--- config.mk ---
export PLATFORM = ihp-sg13g2
export DESIGN_NAME = mc_ctrl
export DESIGN_NICKNAME = d
export VERILOG_FILES = /design/src/rtl/mc_ctrl.sv
export SDC_FILE = /design/constraint.sdc
export NUM_CORES = 1
export LEC_CHECK = 0
export BUFFER_PORTS_ARGS = -buffer_cell sg13g2_buf_2
export CORE_AREA = 35 35 107 110
export DETAILED_ROUTE_END_ITERATION = 8
export DIE_AREA = 0 0 142 145
export PLACE_DENSITY = 0.75
export SYNTH_ARGS = -nofsm -noshare
export SYNTH_HDL_FRONTEND = slang
export SYNTH_SLANG_ARGS = --single-unit
--- constraint.sdc ---
create_clock -name clk -period 0.9 [get_ports clk]
set_input_delay 0.135 -clock clk [delete_from_list [all_inputs] [get_ports clk]]
set_output_delay 0.135 -clock clk [all_outputs]
set_load 0.01 [all_outputs]
--- src/rtl/mc_ctrl.sv ---
// Multi-cycle RISC-V control FSM: FETCH/DECODE/EXEC/MEM/WB/HALT with memory wait timeout.
// Optional retired-instruction counter enabled by defining MC_INSTRET_EN.
module mc_ctrl #(
    parameter int TIMEOUT = 15
) (
    input  logic        clk,
    input  logic        rst,
    input  logic [31:0] ir,
    input  logic        mem_ready,
    input  logic        br_taken,
    output logic        mem_req,
    output logic        mem_we,
    output logic        ir_we,
    output logic        pc_we,
    output logic        rf_we,
    output logic [6:0]  imm_sel,
    output logic        alu_a_pc,
    output logic        alu_b_imm,
    output logic [1:0]  pc_sel,
    output logic [1:0]  wb_sel,
    output logic [2:0]  state,
    output logic        halt,
    output logic [1:0]  err
`ifdef MC_INSTRET_EN
   ,output logic [31:0] instret
`endif
);

    typedef enum logic [2:0] {
        FETCH  = 3'd0,
        DECODE = 3'd1,
        EXEC   = 3'd2,
        MEM    = 3'd3,
        WB     = 3'd4,
        HALT   = 3'd5
    } state_t;

    localparam logic [6:0] OP_OP     = 7'h33;
    localparam logic [6:0] OP_OPIMM  = 7'h13;
    localparam logic [6:0] OP_LUI    = 7'h37;
    localparam logic [6:0] OP_AUIPC  = 7'h17;
    localparam logic [6:0] OP_LOAD   = 7'h03;
    localparam logic [6:0] OP_STORE  = 7'h23;
    localparam logic [6:0] OP_BRANCH = 7'h63;
    localparam logic [6:0] OP_JAL    = 7'h6F;
    localparam logic [6:0] OP_JALR   = 7'h67;

    state_t      cur, nxt;
    logic [6:0]  opcode;
    logic [7:0]  wait_cnt, wait_nxt;
    logic [1:0]  err_q, err_nxt;
    logic        legal;
    logic        timeout;
    logic        ir_unused;

    assign ir_unused = ^ir[31:7];

    always_comb begin
        legal = 1'b0;
        case (ir[6:0])
            OP_OP, OP_OPIMM, OP_LUI, OP_AUIPC, OP_LOAD,
            OP_STORE, OP_BRANCH, OP_JAL, OP_JALR: legal = 1'b1;
            default: legal = 1'b0;
        endcase
    end

    // A ready in the cycle the limit is reached still completes the access
    assign timeout = (wait_cnt == 8'(TIMEOUT)) && !mem_ready;

    always_ff @(posedge clk or posedge rst) begin
        if (rst) begin
            cur      <= FETCH;
            opcode   <= 7'd0;
            wait_cnt <= 8'd0;
            err_q    <= 2'd0;
        end else begin
            cur      <= nxt;
            wait_cnt <= wait_nxt;
            err_q    <= err_nxt;
            if (cur == DECODE)
                opcode <= ir[6:0];
        end
    end

    always_comb begin
        nxt     = cur;
        err_nxt = err_q;
        case (cur)
            FETCH: begin
                if (mem_ready) nxt = DECODE;
                else if (timeout) begin
                    nxt     = HALT;
                    err_nxt = 2'd2;
                end
            end
            DECODE: begin
                if (legal) nxt = EXEC;
                else begin
                    nxt     = HALT;
                    err_nxt = 2'd1;
                end
            end
            EXEC: begin
                if (opcode == OP_LOAD || opcode == OP_STORE) nxt = MEM;
                else if (opcode == OP_BRANCH) nxt = FETCH;
                else nxt = WB;
            end
            MEM: begin
                if (mem_ready) nxt = (opcode == OP_LOAD) ? WB : FETCH;
                else if (timeout) begin
                    nxt     = HALT;
                    err_nxt = 2'd2;
                end
            end
            WB:      nxt = FETCH;
            HALT:    nxt = HALT;
            default: nxt = FETCH;
        endcase
        wait_nxt = 8'd0;
        if ((cur == FETCH || cur == MEM) && !mem_ready && nxt == cur)
            wait_nxt = wait_cnt + 8'd1;
    end

    always_comb begin
        mem_req   = 1'b0;
        mem_we    = 1'b0;
        ir_we     = 1'b0;
        pc_we     = 1'b0;
        rf_we     = 1'b0;
        alu_a_pc  = 1'b0;
        alu_b_imm = 1'b0;
        pc_sel    = 2'd0;
        wb_sel    = 2'd0;
        // Reset kills any access in flight without waiting for a clock
        if (!rst) begin
            case (cur)
                FETCH: begin
                    mem_req = 1'b1;
                    ir_we   = mem_ready;
                end
                EXEC: begin
                    alu_a_pc  = (opcode == OP_AUIPC);
                    alu_b_imm = (opcode != OP_OP) && (opcode != OP_BRANCH);
                    if (opcode == OP_BRANCH) begin
                        pc_we  = 1'b1;
                        pc_sel = br_taken ? 2'd1 : 2'd0;
                    end
                end
                MEM: begin
                    mem_req = 1'b1;
                    mem_we  = (opcode == OP_STORE);
                    pc_we   = mem_ready && (opcode == OP_STORE);
                end
                WB: begin
                    rf_we = 1'b1;
                    pc_we = 1'b1;
                    if (opcode == OP_LOAD) wb_sel = 2'd1;
                    else if (opcode == OP_JAL || opcode == OP_JALR) wb_sel = 2'd2;
                    if (opcode == OP_JAL) pc_sel = 2'd1;
                    else if (opcode == OP_JALR) pc_sel = 2'd2;
                end
                default: ;
            endcase
        end
    end

    assign state   = cur;
    assign halt    = (cur == HALT);
    assign err     = err_q;
    assign imm_sel = opcode;

`ifdef MC_INSTRET_EN
    always_ff @(posedge clk or posedge rst) begin
        if (rst) instret <= 32'd0;
        else if (pc_we) instret <= instret + 32'd1;
    end
`endif

endmodule

--- ihp-sg13g2_excerpts/config.mk ---
# From ihp-sg13g2/config.mk (excerpt)
# The design's config.mk overrides what is set with ?=.
export DONT_USE_CELLS += \
sg13g2_lgcp_1 \
sg13g2_sighold \
sg13g2_slgcp_1 \
sg13g2_dfrbp_2
export MIN_ROUTING_LAYER    ?= Metal2
export MAX_ROUTING_LAYER    ?= Metal5
--- ihp-sg13g2_excerpts/tech.lef ---
# From ihp-sg13g2/lef/sg13g2_tech.lef (excerpt)
LAYER Metal1
  TYPE ROUTING ;
  DIRECTION HORIZONTAL ;
  PITCH 0.42 ;
  WIDTH 0.16 ;
END Metal1
LAYER Metal2
  TYPE ROUTING ;
  DIRECTION VERTICAL ;
  PITCH 0.48 ;
  WIDTH 0.20 ;
END Metal2
LAYER Metal3
  TYPE ROUTING ;
  DIRECTION HORIZONTAL ;
  PITCH 0.42 ;
  WIDTH 0.20 ;
END Metal3
LAYER Metal4
  TYPE ROUTING ;
  DIRECTION VERTICAL ;
  PITCH 0.48 ;
  WIDTH 0.20 ;
END Metal4
LAYER Metal5
  TYPE ROUTING ;
  DIRECTION HORIZONTAL ;
  PITCH 0.42 ;
  WIDTH 0.20 ;
END Metal5
# From ihp-sg13g2/lef/sg13g2_stdcell.lef (excerpt)
SITE CoreSite
  CLASS CORE ;
  SIZE 0.48 BY 3.78 ;
END CoreSite
--- ihp-sg13g2_excerpts/setRC.tcl ---
# From ihp-sg13g2/setRC.tcl (excerpt)
# Resistance in kohm and capacitance in pF, per um of wire. Final timing uses extracted values instead.
set_layer_rc -layer Metal2 -resistance 2.53519E-03 -capacitance 1.69121E-04
set_layer_rc -layer Metal3 -resistance 1.54329E-03 -capacitance 1.82832E-04
set_layer_rc -layer Metal4 -resistance 6.31424E-04 -capacitance 1.66454E-04
set_layer_rc -layer Metal5 -resistance 6.84051E-04 -capacitance 8.57431E-05
set_wire_rc -signal -resistance 2.07259E-03 -capacitance 1.73072E-04
set_wire_rc -clock -resistance 2.48603E-03 -capacitance 1.44812E-04
--- ihp-sg13g2_excerpts/cells.lib ---
/* An excerpt, not the whole library; the values are those that the flow read. It holds, for a
   selection of cell families, the type with the most total area after synthesis (run 1). Some cells
   of the worst setup path after synthesis (run 1) are included. Delay tables are given for some
   arcs of that path, cut to the rows and columns near its slews and loads. Other cells, attributes
   and tables are omitted. */
/* ihp-sg13g2/lib/sg13g2_stdcell_typ_1p20V_25C.lib */
library (sg13g2_stdcell_typ_1p20V_25C) {
  delay_model : table_lookup;
  capacitive_load_unit (1,pf);
  leakage_power_unit : "1pW";
  time_unit : "1ns";
  voltage_unit : "1V";
  input_threshold_pct_fall : 50;
  input_threshold_pct_rise : 50;
  nom_temperature : 25;
  nom_voltage : 1.2;
  output_threshold_pct_fall : 50;
  output_threshold_pct_rise : 50;
  slew_lower_threshold_pct_fall : 20;
  slew_lower_threshold_pct_rise : 20;
  slew_upper_threshold_pct_fall : 80;
  slew_upper_threshold_pct_rise : 80;
  operating_conditions (sg13g2_stdcell_typ_1p20V_25C) {
    process : 1;
    temperature : 25;
    voltage : 1.2;
  }
  lu_table_template (TIMING_DELAY_7x7ds1) {
    variable_1 : input_net_transition;
    variable_2 : total_output_net_capacitance;
  }
  cell (sg13g2_buf_8) {
    area : 23.5872;
    pin (X) {
      direction : "output";
      function : "A";
      timing () {
        related_pin : "A";
        timing_sense : positive_unate;
        timing_type : combinational;
        cell_fall (TIMING_DELAY_7x7ds1) {
          index_1 ("0.0186, 0.0966");
          index_2 ("0.001, 0.1872");
          values ( \
            "0.0630408, 0.128584", \
            "0.100198, 0.166951" \
          );
        }
      }
    }
    pin (A) {
      direction : "input";
      capacitance : 0.00856578;
    }
  }
  cell (sg13g2_dfrbpq_1) {
    area : 48.9888;
    cell_leakage_power : 510.516;
    pin (Q) {
      direction : "output";
      function : "IQ";
      timing () {
        related_pin : "CLK";
        timing_sense : non_unate;
        timing_type : rising_edge;
        cell_fall (TIMING_DELAY_7x7ds1) {
          index_1 ("0.0186, 0.0966, 0.174");
          index_2 ("0.001, 0.0234, 0.039");
          values ( \
            "0.154285, 0.209118, 0.243731", \
            "0.191894, 0.246853, 0.281603", \
            "0.217177, 0.272107, 0.306819" \
          );
        }
      }
    }
    pin (CLK) {
      direction : "input";
      capacitance : 0.00276968;
    }
    pin (D) {
      direction : "input";
      capacitance : 0.00141962;
    }
    pin (RESET_B) {
      direction : "input";
      capacitance : 0.00508666;
    }
    ff (IQ,IQN) {
      clear : "RESET_B'";
      clocked_on : "CLK";
      next_state : "D";
    }
  }
  cell (sg13g2_mux2_1) {
    area : 18.144;
    cell_leakage_power : 246.339;
    pin (X) {
      direction : "output";
      function : "(!S*A0)+(S*A1)";
    }
    pin (A0) {
      direction : "input";
      capacitance : 0.00278055;
    }
    pin (A1) {
      direction : "input";
      capacitance : 0.00288461;
    }
    pin (S) {
      direction : "input";
      capacitance : 0.00505031;
    }
  }
  cell (sg13g2_nand3b_1) {
    area : 12.7008;
    cell_leakage_power : 134.524;
    pin (Y) {
      direction : "output";
      function : "!(!A_N*B*C)";
    }
    pin (A_N) {
      direction : "input";
      capacitance : 0.00222256;
    }
    pin (B) {
      direction : "input";
      capacitance : 0.00297309;
    }
    pin (C) {
      direction : "input";
      capacitance : 0.00298984;
    }
  }
  cell (sg13g2_nor2_1) {
    area : 7.2576;
    cell_leakage_power : 82.9235;
    pin (Y) {
      direction : "output";
      function : "!(A+B)";
    }
    pin (A) {
      direction : "input";
      capacitance : 0.00304068;
    }
    pin (B) {
      direction : "input";
      capacitance : 0.00291906;
    }
  }
  cell (sg13g2_nor2b_1) {
    area : 9.072;
    pin (Y) {
      direction : "output";
      function : "!(A+!B_N)";
      timing () {
        related_pin : "B_N";
        timing_sense : positive_unate;
        timing_type : combinational;
        cell_rise (TIMING_DELAY_7x7ds1) {
          index_1 ("0.0966, 0.174, 0.3294");
          index_2 ("0.001, 0.0234");
          values ( \
            "0.105429, 0.236985", \
            "0.126989, 0.258726", \
            "0.15766, 0.290193" \
          );
        }
      }
    }
    pin (A) {
      direction : "input";
      capacitance : 0.00292348;
    }
    pin (B_N) {
      direction : "input";
      capacitance : 0.00226593;
    }
  }
  cell (sg13g2_nor4_1) {
    area : 10.8864;
    pin (Y) {
      direction : "output";
      function : "!(A+B+C+D)";
      timing () {
        related_pin : "A";
        timing_sense : negative_unate;
        timing_type : combinational;
        cell_rise (TIMING_DELAY_7x7ds1) {
          index_1 ("0.0186, 0.0966");
          index_2 ("0.001, 0.0234");
          values ( \
            "0.11587, 0.382602", \
            "0.141161, 0.408673" \
          );
        }
      }
    }
    pin (A) {
      direction : "input";
      capacitance : 0.00298675;
    }
    pin (B) {
      direction : "input";
      capacitance : 0.003003;
    }
    pin (C) {
      direction : "input";
      capacitance : 0.00297233;
    }
    pin (D) {
      direction : "input";
      capacitance : 0.00283259;
    }
  }
  cell (sg13g2_or2_1) {
    area : 9.072;
    pin (X) {
      direction : "output";
      function : "(A+B)";
      timing () {
        related_pin : "A";
        timing_sense : positive_unate;
        timing_type : combinational;
        cell_fall (TIMING_DELAY_7x7ds1) {
          index_1 ("0.0186, 0.0966, 0.174");
          index_2 ("0.001, 0.0234, 0.039");
          values ( \
            "0.0927283, 0.157376, 0.193404", \
            "0.122088, 0.187558, 0.223618", \
            "0.142595, 0.209748, 0.246085" \
          );
        }
      }
    }
    pin (A) {
      direction : "input";
      capacitance : 0.00246875;
    }
    pin (B) {
      direction : "input";
      capacitance : 0.00229712;
    }
  }
  cell (sg13g2_xor2_1) {
    area : 14.5152;
    cell_leakage_power : 184.817;
    pin (X) {
      direction : "output";
      function : "(A^B)";
    }
    pin (A) {
      direction : "input";
      capacitance : 0.00574527;
    }
    pin (B) {
      direction : "input";
      capacitance : 0.00513561;
    }
  }
}
======== Yosys cells after proc, flatten, opt, wreduce, memory -nomap -nowiden ========
Cells that the tools add are included.
cells by class
  equal/unequal tests ..................... 27
  reductions and logical operators ........ 14
  $add $sub $neg .......................... 1
  muxes and demuxes ....................... 39
operators with widths
  operator                                                number
  == test 7 bit (second input constant)                   6
  == test 7 x 6 -> 1 bit (second input constant)          4
  == test 7 x 5 -> 1 bit (second input constant)          3
  2-to-1 mux 3 bit                                        7
  2-to-1 mux 2 bit                                        10
  2-to-1 mux 1 bit                                        17
  one-hot mux 3 bit (5 select lines)                      1
  == test 7 x 2 -> 1 bit (second input constant)          2
  OR reduction 9 bit                                      1
  adder 8 x 1 -> 8 bit (second input constant)            1
  == test 8 x 4 -> 1 bit (second input constant)          1
  2-to-1 mux 8 bit                                        1
  one-hot mux 2 bit (2 select lines)                      2
  inequality test 7 x 6 -> 1 bit (second input constant)  1
  inequality test 7 bit (second input constant)           1
  == test 3 x 2 -> 1 bit (second input constant)          2
  == test 3 bit (second input constant)                   2
  logical AND 1 bit                                       5
  inequality test 2 bit (second input constant)           2
  AND reduction 4 bit                                     1
  == test 3 x 1 -> 1 bit (second input constant)          1
  == test 3 bit                                           1
  logical NOT 3 bit                                       1
  logical OR 1 bit                                        3
  5 further kinds                                         5
word-level totals
  output and inout port bits .............. 24
  word-level logic and storage cells ...... 85
  input bits .............................. 36
  register bits after elaboration ......... 20

======== Logic depth before layout (Yosys ltp) ========
Gate-level depths: netlist (run 1).
  word-level depth ........................ 8
  mapped depth ............................ 6
  mapped depth without buffers ............ 4

======== Least setup slack after synthesis (run 1) ========
Ideal clock, no wire load.
  path type ............................... register to output
  start ................................... register cur[0], in the netlist state[0]
  end ..................................... output port pc_sel[1]
  setup slack ............................. -130 ps
  buffers on the path ..................... 1
  required time ........................... 765 ps
  stages on the path, launching flop included .. 5
  arrival ................................. 895 ps
  path through ............................ dfrbpq_1 > buf_8 > or2_1 > nor4_1 > nor2b_1
between the ends
  longest elaborated chain between the ends .. 3
  elaborated cells on any way between the ends .. 4
  classes of those cells .................. eq/ne: 2; mux: 2
RTL lines
  item                                                     line  RTL
  start: declaration                                       48    state_t cur, nxt;
  start signal: assignment                                 77    cur <= nxt;
  == test 3 bit or == test 3 x 2 -> 1 bit (tied branches)  136   case (cur)
  one-hot mux 2 bit (2 select lines) *                     136
  2-to-1 mux 2 bit *                                       135   if (!rst) begin
  end: declaration                                         19    output logic [1:0] pc_sel,
Mark *: on every way between the ends. The rest lies on a longest branch, timed or not.

======== Final worst setup path (run 1) ========
  start ................................... register cur[0], in the netlist state[0]
  end ..................................... output port pc_sel[0]
The elaborated chain is that of the path after synthesis.

======== Use of the excerpt's cells after synthesis (run 1) ========
cells by type
  library cell                   number  area (sq um)
  dfrbpq_1                       20      979.8
  mux2_1                         7       127.0
  nor2_1                         13      94.3
  xor2_1                         6       87.1
  nand3b_1                       6       76.2
  nor4_1                         6       65.3
  buf_8                          2       47.2
  or2_1                          4       36.3
  nor2b_1                        3       27.2
  types not in the excerpt (21)  62      635.0
  all cells                      129     2175.4

======== Slew, load and delay along the worst setup path after synthesis (run 1) ========
Ideal clock, no wire load.
launch
  path type ............................... register to output
  launch clock arrival .................... 0.0000 ns
arc by arc
  library cell  arc       edges         input slew (ns)  output load (pF)  cell delay (ns)
  dfrbpq_1      CLK -> Q  rise -> fall  0.0000           0.0184            0.1879
  buf_8         A -> X    fall -> fall  0.0644           0.0280            0.0945
  or2_1         A -> X    fall -> fall  0.0275           0.0061            0.1108
  nor4_1        A -> Y    fall -> rise  0.0371           0.0154            0.2934
  nor2b_1       B_N -> Y  rise -> rise  0.3149           0.0100            0.2080
end of the path
  arrival ................................. 0.8946 ns
  required time ........................... 0.7650 ns
  setup slack ............................. -0.1296 ns

==> results of run 1 <==
cells in the mapped netlist, types with 5 or more instances:
master / count
nor4_1: 6
dfrbpq_1: 20
nand3b_1: 6
o21ai_1: 6
inv_1: 7
nand2_1: 8
mux2_1: 7
nor2_1: 13
or4_1: 5
xor2_1: 6
flip-flops by register name, indices dropped and copies added (netlist names):
signal,flops
wait_cnt,8
err,2
imm_sel,7
state,3
stage by stage:
stage	TNS, ns	instance area (um^2)	total power [mW]	instances	util
3_3_place_gp	-0.736	2810	2.85	202	0.548
6_report	-4.80	3290	3.87	230	0.640
2_1_floorplan	-0.0839	2210	2.35	129	-
3_5_place_dp	-1.05	2810	2.90	202	0.548
4_1_cts	-3.44	3120	3.62	222	0.608
5_1_grt	-6.48	3290	4.04	230	0.640
area by class of cell:
class,count,area [um^2]
Multi-Input combinational cell,98,1190
Inverter,7,43.5
Clock buffer,8,94.3
Timing Repair Buffer,97,962
Sequential cell,20,994
Fill cell,244,1850
timing repair:
item                                    4_1_cts  5_1_grt
resized for setup                            22       19
pin swaps                                    14        8
endpoints found under the hold margin         0        0
endpoints found under the setup margin       32       32
setup buffers                                14        8
cell usage in the layout, fill, tap and decap left out, types with 2 or more instances in the layout:
cell type / count
nand3b_1: 6
buf_4: 6
nor2b_1: 2
dfrbpq_1: 12
inv_1: 6
and2_1: 2
buf_8: 8
a22oi_1: 2
or2_1: 4
buf_1: 45
nand2_1: 8
or4_1: 5
o21ai_1: 6
nand4_1: 4
and4_1: 2
nor4_2: 4
nor2_1: 3
nor4_1: 3
xnor2_1: 3
mux2_1: 7
a21oi_1: 3
buf_2: 45
nor2_2: 11
nand2b_1: 4
xor2_1: 6
nand3_1: 3
nor3_2: 5
dfrbpq_2: 8
kinds of logic (layout without fill, tap and decap cells):
logic type / Yosys count / in the layout / synth area share
AOI/OAI and AO/OA: 13 / 13 / 0.0583
xor gates and xnor gates: 9 / 9 / 0.0601
buffers and inverters: 11 / 112 / 0.0500
DFF: 20 / 20 / 0.450
muxes: 8 / 8 / 0.0676
and+or+nand+nor: 68 / 68 / 0.314
path summary, 6_finish.rpt:
check	start	to	slack, ns	depth (start not counted)
setup / recovery	state[0]	pc_sel[0]	-0.28	4
hold / removal	ir[5]	imm_sel[5]	0.15	2
setup reg to reg	imm_sel[3]	state[2]	-0.22	7
hold reg to reg	err[0]	err[0]	0.31	2
max in group asynchronous	rst	wait_cnt[4]	0.33	5
min in group asynchronous	rst	imm_sel[0]	0.45	4
where the power goes:
| part | total, mW | switching (mW) | internal (mW) |
|---|---|---|---|
| Combinational | 1.80 | 0.825 | 0.974 |
| Clock | 0.441 | 0.200 | 0.242 |
| Sequential | 1.63 | 0.114 | 1.52 |
metal layers:
| layer | vias to the layer above | part of all wire | track usage |
|---|---|---|---|
| Metal1 | 676 | - | - |
| Metal2 | 612 | 0.57 | 0.105 |
| Metal4 | 0 | 0.050 | 0 |
| Metal3 | 50 | 0.38 | 0.0532 |
| Metal5 | - | 0 | 0 |
==> results.md, run 1 <==
- Area share of the leading cell type in the synthesized netlist: 0.450
- Synth Register Bits: 20
- Max-fanout violation count: 0
- Global route overflow: 0
- Hold slack: 0.145 ns
- Failing checks: setup timing
- Largest net degree at the start of global routing: 9
- 1st-pass router iterations: 4
- Library cells used by synthesis: 30
- Slowest cell delay on critical path: roughly 0.23 ns
- CP Data Arrival Time: around 1.1 ns
- Vias in the first global route: around 1,300
- Clock Skew: roughly 0.004 ns
- WS Path Type: register to output pin
- Post-synthesis cell area: 2180 um^2
- Worst IR drop on VDD: 8.71 mV
- Status: finished with violations
- Wl on Metal2: ~3.5 mm
- RSZ-0062 raised after global routing: yes
- Commonest register cell after synthesis: dfrbpq_1
- First-pass GRT wire length: slightly below 9 mm
- Pwr dens: 1180 nW/um^2
- Max Cap Viol: 0
- Via count: around 1,300
- N_diodes: 0
- Root Driver: buf_4
- DIE AREA: between 20,000 and 25,000 um^2
- Hold buffer count at cts: 0
- Height of the die: roughly 150 um
- Tmin final: ~1.2 ns
- Slowest stage cell, crit path: or4_1
- RePlAce Congestion: 0.509
- Total Wirelength: ~6.2 mm
- Metal4 routed WL: approximately 310 um
- P_leak: approximately 140 nW
- Slew headroom: 0.881
- Insertion delay to the later sink of the worst-skew pair: 0.19 ns
- H-tree depth: 2
- CP max FO: 2
- DR WL/cell: between 20 and 30 um
- Worst-path cell chain: or4_1 > or4_1 > o21ai_1 > buf_2
- Nets: ~270
- Final-report hold violation count: 0
- Antenna Nets Post-Route: 0
- CP dominant cell by count: or4_1
- Area Growth Syn to Fin: 51.1%
- Via density: around 5.8
- Share of cells above drive strength 1: 0.400
- Syn nets: ~170
- Slew Limit Fails: 0
- CTS buffer count: 5
- Crit path required time: about 0.76 ns
- DR iter-0 viols: between 80 and 90
- I/O pins: 60
- Worst setup EP type: output pin
- Die width: between 100 and 150 um
- GR Util All Layers: 0.0384
- Bufs on Longest Clock Path: 2
- Worst slew pin tran: between 0.2 and 0.3 ns
- Pre-CTS setup slack: -0.0858 ns
- Metal3 wire len: approximately 2.3 mm
- Synth area leaders: dfrbpq_1 45%, mux2_1 5.8%, nor2_1 4.3%
- PortBufs: 34
- FP Rows: 19
- Startpoint types: register
- Core area: between 5000 and 6000 um^2
- Num Clock Sinks: 20
- Avg Cell Area, Syn: roughly 17 um^2
- Synth area leader: dfrbpq_1
- Hold crit path type: input pin to register
- Post-DP HPWL: ~4.6 mm
- Worst path bufs/invs: 1
- Endpoints failing setup: 32
- Final WS setup: -0.280 ns
- DR DRC count: 0
- Crit-path leading delay family: simple AND/OR/NAND/NOR gates
- Number of synthesis warnings: 1
- CTS tree: done
- Clock transition at the registers of the reported paths: ~0.040 ns
- Synth Instances: ~130
- Post-synthesis sequential area ratio: 0.450
- Period utilisation layout: 1.31
- Tap cells: 0
- Initial antenna violation count: 0
- Starting Density: 0.424
- Fmax: 0.847 GHz
Power figures use the tool's default switching activity.
==> run 2, diff against run 1 <==
- ABC_AREA: unset -> 1
==> results.md, run 2 <==
- Routing usage on Metal4: 0
- Largest net degree at the start of global routing: 9
- Placed cells: 260
- Max Cap Viol: 0
- RePlAce Congestion: 0.523
- Synth area leader: dfrbpq_1
- Core area: around 5100 um^2
- I/O pins: 60
- DIE AREA: 20,600 um^2
- Fillers: around 260
- RSZ-0062 raised after global routing: yes
- Via density: 5.11
- CTS tree: done
- Syn nets: 194
- Total power: between 3 and 4 mW
- Pwr dens: approximately 1100 nW/um^2
- Commonest non-fill, non-tap cell in the layout: buf_1
- WS Path Type: register to output pin
- Vias in the first global route: ~1,500
- FP Rows: 19
- Worst setup EP type: output pin
- Worst slew pin tran: ~0.21 ns
- Root Driver: buf_4
- Status: finished with violations
- Number of synthesis warnings: 1
- First-pass GRT wire length: between 9 and 10 mm
- Synth area leaders: dfrbpq_1 45%, nand2_1 9.3%, nor2_1 6.3%
- CP max FO: 4
- Nets: 323
- 1st-pass router iterations: 4
- Fin Setup TNS: -5.93 ns
- Crit path required time: 0.76 ns
- Total Wirelength: 6.32 mm
- Worst IR drop on VDD: roughly 13 mV
- Synth Instances: 158
- Simple-gate share of the synthesized area: 0.348
- Worst-path cell chain: buf_2 > nor3_2 > inv_2 > nor2_2 > inv_2 > nor2_1 > nand2_1 > o21ai_1 > buf_2
- DR DRC count: 0
- Global route overflow: 0
- Num Clock Sinks: 20
- Post-DP HPWL: about 4.7 mm
- Final cell count without fillers: about 290
- Clock Skew: ~0.0050 ns
- Starting Density: 0.424
- Fmax: around 0.85 GHz
- H-tree depth: 2
- Most common cell in the netlist: nand2_1
- Dpl cell area: around 3100 um^2
- Crit-path leading delay family: simple AND/OR/NAND/NOR gates
- Compound-gate portion of the synthesized area: 0.0667
- Final-report hold violation count: 0
- Final WS setup: -0.282 ns
- GR Util All Layers: 0.0409
- Height of the die: between 100 and 150 um
- Tap cells: 0
- Post-synthesis cell area: roughly 2200 um^2
- Period utilisation layout: 1.31
- Insertion delay to the later sink of the worst-skew pair: 0.19 ns
- Endpoints failing setup: 32
- CTS buffer count: 5
- Avg Cell Area, Syn: 13.8 um^2
- Slew Limit Fails: 0
- Design Area, Final: between 3000 and 4000 um^2
- Gr busiest metal: Metal2
- DR WL/cell: around 22 um
- Multi-input gate area: between 1000 and 1500 um^2
- Mux cell area share after synthesis: 0.0167
- Via count: 1,466
- Slew headroom: 0.915
- Slowest stage cell, crit path: dfrbpq_2
- Metal2 Track Usage GR: 0.106
- Largest Register: wait_cnt
- Worst path bufs/invs: 4
- Post-synth top cells: 28 x nand2_1, 24 x inv_1, 20 x dfrbpq_1
- Max-fanout violation count: 0
- Slowest cell delay on critical path: roughly 0.2 ns
- Antenna Nets Post-Route: 0
- Largest family of logic cells by synthesized area: simple AND/OR/NAND/NOR gates
- N_diodes: 0
- Pre-CTS setup slack: -0.162 ns
- GR Layer Usage Metal3: 0.0620
- Bufs on Longest Clock Path: 2
- CP Data Arrival Time: roughly 1.1 ns
- DR iter-0 viols: slightly below 50
- Share of cells above drive strength 1: 0.422
- Post-synthesis sequential area ratio: 0.450
- Library cells used by synthesis: 25
- Die width: around 140 um
- Commonest register cell after synthesis: dfrbpq_1
- PortBufs: 34
- Failing checks: setup timing
- XOR/XNOR Fraction of Synth Area: 0.0400
- Most frequent cells in the layout: 65 x buf_1, 48 x buf_2, 21 x nand2_1
- Hold crit path type: input pin to register
- P_leak: between 100 and 150 nW
- Synth Register Bits: 20
- Area share of the leading cell type in the synthesized netlist: 0.450
- Sequential cell area: roughly 990 um^2
- Startpoint types: register
- Hold buffer count at cts: 0
- Initial antenna violation count: 0
- Clock transition at the registers of the reported paths: roughly 0.040 ns
- Max reg flops: 8
- Area Growth Syn to Fin: 67.3%
- Tmin final: between 1 and 1.5 ns
## run 2: worst min-delay path: cells and delay by family
kind                   cells  cell delay (ns)
buffers and inverters      1             0.07
and+or+nand+nor            1             0.05
AOI/OAI and AO/OA          1             0.03
## run 2: where the power goes
| group | switching (mW) | internal [mW] |
|---|---|---|
| sequential | 0.117 | 1.56 |
| combinational | 0.893 | 0.943 |
| clock | 0.194 | 0.229 |
## run 2: routing by layer
| metal | up-vias | wire length (um) |
|---|---|---|
| Metal1 | 787 | - |
| Metal4 | 0 | 112 |
| Metal3 | 29 | 2540 |
| Metal2 | 650 | 3670 |
| Metal5 | - | 0 |
## run 2: path summary, 6_finish.rpt
check	start	to	slack, ns	cells after the start
max in group asynchronous	rst	state[1]	0.28	4
min in group asynchronous	rst	state[0]	0.49	3
min	ir[5]	imm_sel[5]	0.13	3
max	state[0]	pc_sel[0]	-0.28	9
min reg2reg	err[1]	err[1]	0.30	2
max reg2reg	state[0]	wait_cnt[2]	-0.23	11
## run 2: layout make-up
cell class                      count  share of cell area
Clock buffer                        7              0.0239
Multi-Input combinational cell    110               0.333
Timing Repair Buffer              123               0.323
Sequential cell                    20               0.272
Inverter                           27              0.0483
## run 2: repair_timing
item / in CTS / in global routing
endpoints found under the setup margin: 32 / 32
pin swaps: 21 / 11
setup buffers: 31 / 5
resized for setup: 37 / 20
## run 2: logic make-up after synthesis
kind of cell	Yosys count
AO/OA/AOI/OAI	15
flip-flops	20
multiplexers	2
buffers and inverters	28
AND/OR/NAND/NOR	87
XOR/XNOR	6
## run 2: through the flow
step / hold WS, ns / util
floorplan: 0.249 / -
global placement: 0.280 / 0.598
detailed placement: 0.288 / 0.598
CTS: 0.125 / 0.688
global route: 0.132 / 0.709
finish: 0.133 / 0.709
==> run 3, diff against run 2 <==
- CORE_AREA: 35 35 107 110 -> 18 18 90 93
- DIE_AREA: 0 0 142 145 -> 0 0 108 111
- PLACE_DENSITY: 0.75 -> 0.85
==> results.md, run 3 (same netlist as run 2, synthesis figures left out) <==
- Status: finished with violations
- Failing checks: setup timing
- Sequential cell area: approximately 1000 um^2
- Worst Hold Launch: ir[5]
- CTS buffer count: 5
- Pwr dens: approximately 1100 nW/um^2
- Total power: between 4 and 5 mW
- FF-to-FF Start: state[2]
- Worst reg2reg setup slack: -0.31 ns
- Slew Limit Fails: 0
- Initial antenna violation count: 0
- Placed cells: roughly 260
- Die width: about 110 um
- H-tree depth: 2
- DR WL/cell: between 20 and 25 um
- Endpoints failing setup: 32
- Clock Skew: 0.00485 ns
- P_leak: between 100 and 150 nW
- Num Clock Sinks: 20
- DR iter-0 viols: approximately 130
- Antenna Nets Post-Route: 0
- Vias in the first global route: between 1,500 and 2,000
- Largest net degree at the start of global routing: 9
- Final-report hold violation count: 0
- Nets: approximately 340
- Hold slack: about 0.13 ns
- N_diodes: 0
- Starting Density: 0.424
- Area Growth Syn to Fin: 73.6%
- Most frequent cells in the layout: 78 x buf_1, 47 x buf_2, 19 x inv_1
- Via count: about 1,600
- Via density: around 5.5
- WS Path Type: register to register
- Share of cells above drive strength 1: 0.410
- Worst IR drop on VDD: between 10 and 15 mV
- Pre-CTS setup slack: -0.173 ns
- Global route overflow: 0
- Root Driver: buf_4
- Total Wirelength: 6.93 mm
- Commonest non-fill, non-tap cell in the layout: buf_1
- Final WS setup: -0.312 ns
- Fillers: 220
- Tap cells: 0
- Crit path required time: 0.96 ns
- Max reg flops: 8
- DR DRC count: 0
- Clock transition at the registers of the reported paths: roughly 0.04 ns
- Design Area, Final: approximately 3800 um^2
- First-pass GRT wire length: roughly 10 mm
- Worst setup EP type: register
- FP Rows: 19
- Bufs on Longest Clock Path: 2
- Crit. Startpoint: state[2]
- 1st-pass router iterations: 4
- CTS tree: done
- Multi-input gate area: 1210 um^2
- CP max FO: 5
- Core area: 5140 um^2
- Worst slew pin tran: roughly 0.2 ns
- I/O pins: 60
- GR Util All Layers: 0.0746
- DIE AREA: around 12,000 um^2
- Insertion delay to the later sink of the worst-skew pair: between 0.15 and 0.2 ns
- RePlAce Congestion: ~0.51
- Max-fanout violation count: 0
- Tmin final: around 1.2 ns
- Startpoint types: register
- PortBufs: 34
- Fmax: 0.825 GHz
- Fin Setup TNS: -6.96 ns
- Final cell count without fillers: 300
- RSZ-0062 raised after global routing: yes
- Max Cap Viol: 0
- Height of the die: ~110 um
- Hold crit path type: input pin to register
- Period utilisation layout: 1.35
- Largest Register: wait_cnt
- CP Data Arrival Time: approximately 1.3 ns
- Dpl cell area: about 3100 um^2
- Post-DP HPWL: slightly above 4 mm
- Slew headroom: 0.921
- Final core occ: 0.736
-- run 3: final timing paths --
| check | endpoint | cells after the start |
|---|---|---|
| max | wait_cnt[7] | 8 |
| min | imm_sel[5] | 3 |
| max reg2reg | wait_cnt[7] | 8 |
| min reg2reg | err[1] | 2 |
| max in group asynchronous | wait_cnt[3] | 4 |
| min in group asynchronous | state[1] | 4 |
-- run 3: cell type report --
type,instances,share of cell area
timing repair buffer,135,0.344
multi-input combinational,110,0.320
sequential,20,0.263
inverter,27,0.0485
clock buffer,8,0.0250
-- run 3: layer usage --
metal   vias up  track usage  wire length (um)
Metal2      766        0.214              3970
Metal4        0      0.00859               416
Metal3       68       0.0956              2550
Metal1      814            -                 -
Metal5        -            0                 0
-- run 3: critical path: stages, from the launching register on --
cell,delay (ns)
dfrbpq_2,0.22
buf_2,0.09
nor3_2,0.11
buf_1,0.11
nand3_1,0.14
nand3_1,0.10
nand2b_2,0.11
buf_8,0.11
nor3_2,0.09
-- run 3: power breakdown --
group          internal [mW]  switching, mW
Clock                  0.242          0.213
Sequential              1.56          0.117
Combinational           1.07          0.983
Total                   2.87           1.31
-- run 3: repair_timing --
item / CTS / global route
setup buffers: 24 / 11
pin swaps: 14 / 10
endpoints found under the hold margin: 0 / 0
endpoints found under the setup margin: 31 / 32
resized for setup: 39 / 28
hold buffers: 0 / 0
